<file path="src/rtl/mvau_pkg.sv">
// mvau_pkg: shared FSM state type and width helper for the MVAU stream scheduler
package mvau_pkg;

    typedef enum logic [1:0] {IDLE, FILL, REUSE} state_e;

    // Counter width that never collapses to zero bits for a fold count of 1
    function automatic int clog2_min1(input int v);
        return (v > 1) ? $clog2(v) : 1;
    endfunction

endpackage

</file>
<file path="src/rtl/mvau_sched_pipe.sv">
// mvau_sched_pipe: flag delay line advancing only on en
// Ports: clk, rst (sync, active-high), en (advance), d (flag in), q (oldest flag).
// The consumer's output-valid register is the final stage, so DEPTH-1 flops live here
// and q is the flag that leaves on the next en.
module mvau_sched_pipe #(
    parameter int DEPTH = 3
) (
    input  logic clk,
    input  logic rst,
    input  logic en,
    input  logic d,
    output logic q
);

    if (DEPTH == 1) begin : g_pass
        assign q = d;
    end else begin : g_line
        logic [DEPTH-2:0] sr_q;
        always_ff @(posedge clk) begin
            if (rst) begin
                sr_q <= '0;
            end else if (en) begin
                sr_q[0] <= d;
                for (int i = 1; i < DEPTH - 1; i++) sr_q[i] <= sr_q[i-1];
            end
        end
        assign q = sr_q[DEPTH-2];
    end

endmodule

</file>
<file path="src/rtl/mvau_stream_scheduler.sv">
// mvau_stream_scheduler: sequences input-buffer fill/reuse and weight addressing for an MVAU
// Ports: clk, rst (sync, active-high), en (run request), in_v/in_rdy (activation beats),
// out_v/out_rdy (results), ib_wen/ib_ren/ib_addr (input buffer), wgt_addr (weight tile),
// dp_en (datapath advance), acc_clr (accumulator clear, qualified by dp_en).
module mvau_stream_scheduler
    import mvau_pkg::*;
#(
    parameter int SF       = 8,
    parameter int NF       = 2,
    parameter int PIPE_LAT = 3,
    localparam int SF_T    = clog2_min1(SF),
    localparam int NF_T    = clog2_min1(NF),
    localparam int WA_T    = clog2_min1(SF * NF)
) (
    input  logic            clk,
    input  logic            rst,
    input  logic            en,
    input  logic            in_v,
    output logic            in_rdy,
    output logic            out_v,
    input  logic            out_rdy,
    output logic            ib_wen,
    output logic            ib_ren,
    output logic [SF_T-1:0] ib_addr,
    output logic [WA_T-1:0] wgt_addr,
    output logic            dp_en,
    output logic            acc_clr
);

    state_e          state_q, state_d;
    logic [SF_T-1:0] sf_q, sf_d;
    logic [NF_T-1:0] nf_q, nf_d;
    logic            out_v_q, out_v_d;
    logic            stall, step, sf_last, nf_last, flag_out;

    always_comb begin
        stall   = out_v_q & ~out_rdy;
        sf_last = sf_q == SF_T'(SF - 1);
        nf_last = nf_q == NF_T'(NF - 1);
        step    = ~rst & ~stall & (((state_q == FILL) & in_v) | (state_q == REUSE));
        sf_d    = ~step ? sf_q : sf_last ? '0 : sf_q + 1'b1;
        nf_d    = ~(step & sf_last) ? nf_q : nf_last ? '0 : nf_q + 1'b1;
        state_d = state_q;
        if (state_q == IDLE)
            state_d = en ? FILL : IDLE;
        else if (step & sf_last)
            state_d = !nf_last ? REUSE : en ? FILL : IDLE;
        // A flag leaving the line on this step keeps out_v high even while a result is accepted
        out_v_d = (step & flag_out) | (out_v_q & ~out_rdy);
    end

    always_ff @(posedge clk) begin
        if (rst) begin
            state_q <= IDLE;
            sf_q    <= '0;
            nf_q    <= '0;
            out_v_q <= 1'b0;
        end else begin
            state_q <= state_d;
            sf_q    <= sf_d;
            nf_q    <= nf_d;
            out_v_q <= out_v_d;
        end
    end

    mvau_sched_pipe #(.DEPTH(PIPE_LAT)) u_pipe (
        .clk (clk),
        .rst (rst),
        .en  (step),
        .d   (sf_last),
        .q   (flag_out)
    );

    assign in_rdy   = ~rst & ~stall & (state_q == FILL);
    assign ib_wen   = step & (state_q == FILL);
    assign ib_ren   = step & (state_q == REUSE);
    assign dp_en    = step;
    assign acc_clr  = step & (sf_q == '0);
    assign out_v    = out_v_q;
    assign ib_addr  = sf_q;
    assign wgt_addr = WA_T'(nf_q) * WA_T'(SF) + WA_T'(sf_q);

endmodule

</file>
<file path="config.mk">
export PLATFORM = asap7
export DESIGN_NAME = mvau_stream_scheduler
export DESIGN_NICKNAME = d
export VERILOG_FILES = /design/src/rtl/mvau_pkg.sv /design/src/rtl/mvau_sched_pipe.sv /design/src/rtl/mvau_stream_scheduler.sv
export SDC_FILE = /design/constraint.sdc
export NUM_CORES = 1
export LEC_CHECK = 0
export ABC_AREA = 1
export BUFFER_PORTS_ARGS = -buffer_cell BUFx3_ASAP7_75t_R
export CAP_MARGIN = 20
export CORE_MARGIN = 1
export CORE_UTILIZATION = 30
export CORNER = BC
export DETAILED_ROUTE_END_ITERATION = 7
export GPL_ROUTABILITY_DRIVEN = 0
export GPL_TIMING_DRIVEN = 0
export PLACE_DENSITY = 0.62
export SETUP_SLACK_MARGIN = 30.0
export SYNTH_ARGS = -nofsm -noshare
export SYNTH_HDL_FRONTEND = slang
export SYNTH_SLANG_ARGS = --single-unit
</file>
<file path="constraint.sdc">
# times in ps, capacitances in fF
create_clock -name clk -period 330 [get_ports clk]
set_clock_uncertainty 20 [all_clocks]
set_input_delay 49.5 -clock clk [delete_from_list [all_inputs] [get_ports clk]]
set_output_delay 49.5 -clock clk [all_outputs]
set_load 0.5 [all_outputs]
</file>
==> impl_metrics.csv, run 1 <==
group,metric,value,unit
run_status,status,"complete, no violations",
logic_synthesis,synth-async-reset-ratio,0,
clock_tree,h-tree-depth,1,
route,ant_nets,0,
timing,fmax,3880,MHz
route,drt_pre_antenna_iters,1,
logic_synthesis,synth_area_leaders,"DFFHQNx1 (33%), AOI21x1 (10%), NAND2x1 (6.6%)",
timing,hold-worst-slack,7.91,ps
route,vias,579,
floorplan,start_util,0.323,
clock_tree,cts_root_buf,"BUFx2",
clock_tree,cts_setup_buffers,0,
floorplan,rows,18,
route,drcViolationCount,0,
global_routing,grt_max_degree,11,
placed_design,hpwl,109,um
floorplan,core,24.7,um^2
critical_path,start_kind,"register",
logic_synthesis,seq_area_frac_synth,0.330,
clock_tree,tritoncts,"done",
placed_design,dp_cells,117,
layout,nNetsFinal,91,
clock_tree,cts_sinks,9,
clock_tree,cts_resized,0,
placed_design,place_ws,93.0,ps
clock_tree,cts_made_buffers,3,
timing,layout_setup_ws,72.3,ps
floorplan,die_x,7.15,um
route,drt_iter0_drc,0,
power_and_ir_drop,peakVddDrop,2.90,mV
logic_synthesis,synth_cell_types,19,
timing,fin_crit,258,ps
route,via_per_inst,4.79,
layout,diodes,0,
logic_synthesis,yosys.area.top_type_share,0.330,
global_routing,grt_pass1_wl,221,um
clock_tree,clkTransAtPathRegs,13,ps
logic_synthesis,syn-instance-count,65,
layout,fin_cells,121,
power_and_ir_drop,p_leak,6.69,nW
timing,finalSetupTns,0,ps
run,drv_cap,0,
floorplan,die_area,51.1,um^2
clock_tree,cts_hold_buf,0,
critical_path,end_kind,"output port",
timing,slew_violations,0,
logic_synthesis,synth.cell_area,7.96,um^2
logic_synthesis,synth-seq-cells,9,
clock_tree,clock_latency,28,ps
clock_tree,clk_path_buf_depth,2,
floorplan,fp.dieH,7.15,um
critical_path,critPathArrivalTime,188,ps
global_routing,grtUsageTotal,0.0348,
logic_synthesis,yosysWarnings,1,
critical_path,cp_max_fo,10,
timing,max_slew.worst_pin.slew,39.8,ps
logic_synthesis,post_synth.cell_area_avg,0.122,um^2
logic_synthesis,syn-num-nets,70,
route,wl,132,um
layout,drive_gt1_frac,0.435,
global_routing,grt_pass1_vias,590,
logic_synthesis,ys.flop_type,"DFFHQNx1",
placed_design,port_buffers,16,
route,avgRoutedWirePerCell,1.09,um
floorplan,io_pins,18,
global_routing,overflow,0,
power_and_ir_drop,powerDensity,8230,nW/um^2
worst_hold_path,hp-class,"in2reg",
critical_path,crit_required,261,ps
logic_synthesis,synth_top_cell_by_area,"DFFHQNx1",
timing,rsz0062_at_grt,"false",
layout,area_delta_synth_final,34.4,%
timing,period_share,0.781,
timing,finalSetupViolCount,0,
timing,hold_viol,0,
critical_path,crit_type,"reg2out",
timing,max_slew_margin,0.876,
## sequential cells by signal, indices dropped and copies added (netlist names)
register / cells
nf_last: 1
out_v: 1
ib_addr: 3
state_q: 2
u_pipe.g_line.sr_q: 2
## layout make-up
class | count | area [um^2]
fillers | 145 | 14.0
repair buffers | 16 | 1.40
inverters | 10 | 0.481
plain buffers | 6 | 0.583
clock buffers | 4 | 0.292
flip-flops and latches | 9 | 2.62
well taps | 36 | 1.05
multi-input cells | 40 | 4.27
## layer usage
metal	track usage	part of all wire	up-vias	wire length, um
M1	-	-	242	-
M2	0.0738	0.44	297	58
M3	0.0597	0.41	30	54
M4	0.0256	0.091	10	12
M5	0.0135	0.053	0	7
M6	0	0	0	0
M7	0	0	-	0
## where the power goes
group          switching [mW]  internal (mW)  leakage (nW)  total, mW
Combinational         0.00697        0.00708          5.04     0.0141
Clock                  0.0141         0.0160         0.174     0.0301
Sequential            0.00122         0.0427          1.48     0.0439
Total                  0.0223         0.0658          6.69     0.0881
## path summary, 6_finish.rpt
| path | from | end | slack [ps] | depth (start not counted) |
|---|---|---|---|---|
| worst max-delay path | state_q[1]$_SDFFE_PP0P_ | acc_clr | 72 | 6 |
| worst min-delay path | rst | nf_last$_SDFFE_PP0P_ | 8 | 2 |
| worst max register to register | state_q[1]$_SDFFE_PP0P_ | state_q[0]$_SDFFE_PP0P_ | 143 | 7 |
| worst min register to register | u_pipe.g_line.sr_q[1]$_SDFFE_PP0P_ | u_pipe.g_line.sr_q[1]$_SDFFE_PP0P_ | 16 | 1 |
## placed cells by master, fill, tap and decap left out, drive strengths merged
master / n
AND2: 2
AND3: 1
AND4: 2
AO21: 3
AOI21: 7
AOI211: 1
BUF: 26
DFFHQN: 9
INV: 10
NAND2: 7
NAND3: 2
NOR2: 6
OA21: 3
OAI21: 2
OR2: 2
XOR2: 2
## synthesized netlist by cell type (3+ instances only)
| master | instances |
|---|---|
| DFFHQNx1 | 9 |
| NOR2x1 | 6 |
| AO21x1 | 3 |
| NAND2x1 | 6 |
| OA21x2 | 3 |
| AOI21x1 | 7 |
| INVx1 | 9 |
| BUFx2 | 4 |
## worst max-delay path, stage by stage, from the launching register on
cell and delay (ps):
DFFHQNx1 50, INVx1 18, NAND2x1 17, AOI21x1 18, BUFx6f 21, AND4x1 22
BUFx3 12
## through the flow
stage,util,instance area [um^2],power (mW)
3_5_place_dp,0.422,10.4,0.0594
2_1_floorplan,-,7.96,0.0550
5_1_grt,0.434,10.7,0.0909
3_3_place_gp,0.422,10.4,0.0592
6_report,0.434,10.7,0.0881
4_1_cts,0.434,10.7,0.0888
## kinds of logic after synthesis
group	synth area share
xor+xnor	0.0403
buf+inv	0.134
simple gates	0.271
flops	0.330
compound gates	0.225
(Power assumes the default switching activity.)
==> inputs of run 2 (changes only) <==
Clock period 330 ps to 265 ps, I/O delays scaled along.
==> run 2 against run 1 <==
Against the previous run: clock power increased by 27%; clock-buffer cell count did not move; hold slack improved by 2.8 ps; sequential power grew 25%; first-iteration DRC count up 5; largest power group unchanged.
==> impl_metrics.csv, run 2 (synthesis gave the netlist of run 1 again) <==
group,metric,value,unit
placed_design,place_ws,47.5,ps
global_routing,grt_max_degree,11,
timing,rsz0062_at_grt,"false",
timing,max_slew.worst_pin.slew,39.6,ps
floorplan,rows,18,
clock_tree,cts_made_buffers,3,
global_routing,overflow,0,
floorplan,io_pins,18,
critical_path,crit_chain,"BUFx3, NAND3x1, AOI21x1, BUFx6f, AND4x1, BUFx3",
global_routing,grt_pass1_wl,224,um
critical_path,regToRegSetupSlack,80,ps
critical_path,crit_type,"reg2out",
critical_path,crit_required,205,ps
power_and_ir_drop,power,113,uW
power_and_ir_drop,peakVddDrop,3.02,mV
timing,max_slew_margin,0.876,
clock_tree,clk_path_buf_depth,2,
critical_path,crit_path_top_delay_cell,"DFFHQNx2",
route,wl_m2,58,um
layout,diodes,0,
floorplan,fp.dieH,7.15,um
route,wl_m3,58,um
critical_path,critPathArrivalTime,165,ps
critical_path,r2r-start,"state_q[1]$_SDFFE_PP0P_",
power_and_ir_drop,powerDensity,10000,nW/um^2
run,drv_cap,0,
placed_design,hpwl,109,um
critical_path,reg2reg_to,"state_q[0]$_SDFFE_PP0P_",
power_and_ir_drop,p_leak,7.31,nW
timing,hold_viol,0,
layout,area_delta_synth_final,41.2,%
timing,fin_crit,225,ps
floorplan,die_area,51.1,um^2
critical_path,cp_max_fo,4,
timing,period_share,0.848,
critical_path,path_buf_inv,3,
timing,finalSetupTns,0,ps
layout,layout_commonest_cell,"BUFx3",
route,vias,597,
placed_design,port_buffers,16,
timing,fmax,4450,MHz
worst_hold_path,hold_depth,3,
clock_tree,tritoncts,"done",
layout,nNetsFinal,97,
critical_path,path_common_cell,"BUFx3",
floorplan,die_x,7.15,um
layout,drive_gt1_frac,0.495,
run_status,status,"complete, no violations",
global_routing,grt_pass1_vias,600,
worst_hold_path,hp-class,"in2reg",
timing,slew_violations,0,
layout,largest_reg_flops,3,
floorplan,start_util,0.323,
layout,mostFrequentLayoutCells,"BUFx3 (21), BUFx2 (9), INVx1 (8), DFFHQNx1 (8), AOI21x1 (7)",
route,ant_nets,0,
timing,layout_setup_ws,40.4,ps
worst_hold_path,holdPathEnd,"out_v$_SDFF_PP0_",
critical_path,cp-startpoint,"state_q[1]$_SDFFE_PP0P_",
route,drt_pre_antenna_iters,2,
route,wl,136,um
critical_path,end_kind,"output port",
route,drcViolationCount,0,
clock_tree,clock_latency,28,ps
critical_path,reg2reg_depth,8,
route,avgRoutedWirePerCell,1.07,um
worst_hold_path,hp-start,"rst",
critical_path,crit_family,"buffers and inverters",
floorplan,core,24.7,um^2
clock_tree,h-tree-depth,1,
clock_tree,cts_root_buf,"BUFx2",
route,via_per_inst,4.70,
global_routing,grtUsageTotal,0.0354,
clock_tree,clkTransAtPathRegs,13,ps
timing,finalSetupViolCount,0,
critical_path,max_stage_delay,42,ps
clock_tree,cts_sinks,9,
route,m4_length,12,um
critical_path,start_kind,"register",
route,drt_iter0_drc,5,
## run 2: changes by cell type in the layout (fill, tap and decap cells not counted), sizes merged
cell,delta
BUF,+6
## run 2: final cells by class
cell class              instances  area (um^2)
fillers                       147         13.4
repair buffers                 22         1.91
plain buffers                   6        0.583
multi-input cells              40         4.27
well taps                      36         1.05
flip-flops and latches          9         2.64
inverters                      10        0.496
clock buffers                   4        0.292
## run 2: how the worst max path moves through the flow
stage | end | slack (ps) | cells past startpoint
floorplan | acc_clr | 68 | 6
finish | acc_clr | 40 | 6
detailed placement | acc_clr | 48 | 7
global route | acc_clr | 36 | 6
global placement | acc_clr | 47 | 7
CTS | acc_clr | 34 | 6
## run 2: power by group
group,switching [mW],leakage (nW),internal [mW],total [mW]
combinational,0.00913,5.62,0.0103,0.0195
clock,0.0183,0.174,0.0200,0.0383
sequential,0.00165,1.52,0.0531,0.0548
## run 2: what timing repair did
action	CTS	global route
endpoints found under the hold margin	3	0
setup buffers	2	3
setup endpoints to repair	1	1
hold buffers	1	0
resized for setup	2	0
cloned	0	0
## run 2: stage by stage
stage	instance area, um^2	hold slack [ps]	utilization	cells
5_1_grt	11.2	10.2	0.456	127
3_3_place_gp	10.4	15.5	0.422	117
4_1_cts	11.0	10.3	0.445	124
2_1_floorplan	7.96	14.6	-	65
6_report	11.2	10.7	0.456	127
3_5_place_dp	10.4	16.0	0.422	117
## run 2: per-layer routing
layer | track usage | part of all wire
M6 | 0 | 0
M2 | 0.0745 | 0.43
M7 | 0 | 0
M4 | 0.0256 | 0.088
M3 | 0.0616 | 0.43
M5 | 0.0135 | 0.051
## run 2: tightest hold or removal path, delay by kind of cell
| kind | cells | cell delay [ps] |
|---|---|---|
| buffers and inverters | 2 | 25 |
| AOI/OAI and AO/OA | 1 | 6 |
==> inputs of run 3 (changes only) <==
Clock period 265 ps to 235 ps, I/O delays scaled along.
==> run 3 against run 2 <==
Against the previous run: non-clock buffer count rose by 5; worst setup slack got worse by 18 ps; sequential power rose by 12%.
==> impl_metrics.csv, run 3 (synthesis gave the netlist of run 1 again) <==
group,metric,value,unit
run_status,status,"complete, no violations",
route,drt_iter0_drc,12,
critical_path,max_stage_delay,45,ps
run,drv_cap,0,
route,wl,145,um
layout,fin_cells,132,
layout,mostFrequentLayoutCells,"BUFx3 (25), BUFx2 (9), DFFHQNx1 (8)",
critical_path,r2r-start,"state_q[1]$_SDFFE_PP0P_",
clock_tree,cts_made_buffers,3,
timing,hold_viol,0,
timing,slew_violations,0,
critical_path,cp_max_fo,3,
layout,largest_reg_flops,3,
worst_hold_path,hp-start,"rst",
layout,n_fill_cell,143,
layout,drive_gt1_frac,0.552,
critical_path,critPathArrivalTime,158,ps
placed_design,hpwl,109,um
placed_design,dp_cells,117,
timing,fin_crit,213,ps
critical_path,end_kind,"output port",
critical_path,reg2reg_to,"ib_addr[0]$_SDFFE_PP0P_",
floorplan,core,24.7,um^2
layout,diodes,0,
route,avgRoutedWirePerCell,1.10,um
critical_path,crit_required,180,ps
power_and_ir_drop,p_leak,8.27,nW
critical_path,crit_path_end,"acc_clr",
power_and_ir_drop,powerDensity,10900,nW/um^2
global_routing,grt_max_degree,7,
route,vias,615,
route,drcViolationCount,0,
critical_path,regToRegSetupSlack,53,ps
global_routing,overflow,0,
route,wl_m2,59,um
critical_path,crit_type,"reg2out",
route,wl_m3,67,um
placed_design,place_ws,24.6,ps
floorplan,fp.dieH,7.15,um
power_and_ir_drop,peakVddDrop,4.12,mV
clock_tree,h-tree-depth,1,
clock_tree,tritoncts,"done",
placed_design,port_buffers,16,
clock_tree,clock_latency,28,ps
timing,fmax,4700,MHz
floorplan,rows,18,
clock_tree,clkTransAtPathRegs,13,ps
critical_path,cp-startpoint,"state_q[1]$_SDFFE_PP0P_",
route,via_per_inst,4.66,
timing,finalSetupTns,0,ps
critical_path,crit_path_top_delay_cell,"DFFHQNx2",
timing,layout_setup_ws,22.1,ps
layout,nNetsFinal,102,
global_routing,grt_pass1_wl,246,um
clock_tree,clk_path_buf_depth,2,
critical_path,path_common_cell,"BUFx6f",
route,ant_nets,0,
worst_hold_path,hp-class,"in2reg",
floorplan,io_pins,18,
timing,period_share,0.906,
critical_path,reg2reg_depth,7,
floorplan,die_x,7.15,um
critical_path,crit_chain,"BUFx6f, NAND3x2, AOI21x1, BUFx6f, AND4x1, BUFx3",
layout,area_delta_synth_final,50.0,%
global_routing,grt_pass1_vias,651,
clock_tree,cts_root_buf,"BUFx2",
floorplan,die_area,51.1,um^2
timing,max_slew_margin,0.877,
clock_tree,cts_sinks,9,
route,drt_pre_antenna_iters,2,
route,m4_length,11,um
floorplan,start_util,0.323,
critical_path,start_kind,"register",
global_routing,grtUsageTotal,0.0385,
timing,max_slew.worst_pin.slew,39.5,ps
timing,finalSetupViolCount,0,
timing,rsz0062_at_grt,"true",
layout,layout_commonest_cell,"BUFx3",
[run 3: cell count changes in the layout (fill, tap and decap cells not counted), sizes merged]
| cell | delta |
|---|---|
| BUF | +5 |
[run 3: final cells by class]
type / count / area [um^2] / share of cell area
well taps: 36 / 1.05 / 0.0879
plain buffers: 6 / 0.583 / 0.0488
multi-input cells: 40 / 4.46 / 0.374
repair buffers: 27 / 2.41 / 0.201
flip-flops and latches: 9 / 2.64 / 0.221
inverters: 10 / 0.510 / 0.0427
clock buffers: 4 / 0.292 / 0.0244
[run 3: timing repair]
action,4_1_cts,5_1_grt
setup endpoints to repair,2,2
gates cloned,0,0
pin swaps,3,0
setup buffers,10,0
endpoints found under the hold margin,3,0
hold buffers,1,0
resized for setup,6,0
[run 3: metal layers]
metal | vias up | part of all wire | global-route usage
M3 | 28 | 0.46 | 0.0717
M2 | 314 | 0.41 | 0.0791
M5 | 0 | 0.048 | 0.0135
M6 | 0 | 0 | 0
M1 | 263 | - | -
M4 | 10 | 0.076 | 0.0256
M7 | - | 0 | 0
[run 3: worst min-delay path by stage]
| stage | endpoint | slack [ps] | cells past startpoint |
|---|---|---|---|
| 6_report | u_pipe.g_line.sr_q[1]$_SDFFE_PP0P_ | 3 | 3 |
| 3_5_place_dp | u_pipe.g_line.sr_q[1]$_SDFFE_PP0P_ | 16 | 1 |
| 2_1_floorplan | u_pipe.g_line.sr_q[1]$_SDFFE_PP0P_ | 15 | 1 |
| 4_1_cts | ib_addr[0]$_SDFFE_PP0P_ | 3 | 3 |
| 5_1_grt | ib_addr[0]$_SDFFE_PP0P_ | 2 | 3 |
| 3_3_place_gp | u_pipe.g_line.sr_q[1]$_SDFFE_PP0P_ | 16 | 1 |
[run 3: metrics by stage]
step	instance area, um^2	power (mW)	hold slack [ps]	util
2_1_floorplan	7.96	0.0772	14.6	-
3_3_place_gp	10.4	0.0832	15.5	0.422
3_5_place_dp	10.4	0.0834	16.0	0.422
4_1_cts	11.9	0.131	2.70	0.484
5_1_grt	11.9	0.134	2.18	0.484
6_report	11.9	0.130	2.92	0.484
[run 3: power breakdown]
group / internal [mW] / total [mW] / leakage (nW) / switching, mW
sequential: 0.0600 / 0.0615 / 1.52 / 0.00157
combinational: 0.0142 / 0.0263 / 6.57 / 0.0121
clock: 0.0225 / 0.0423 / 0.174 / 0.0198
total: 0.0966 / 0.130 / 8.27 / 0.0335
[run 3: worst max-delay path: cells and delay by family, from the launching register on]
kind	cells	cell delay, ps
flops	1	45
buf+inv	3	43
simple gates	2	27
compound gates	1	13
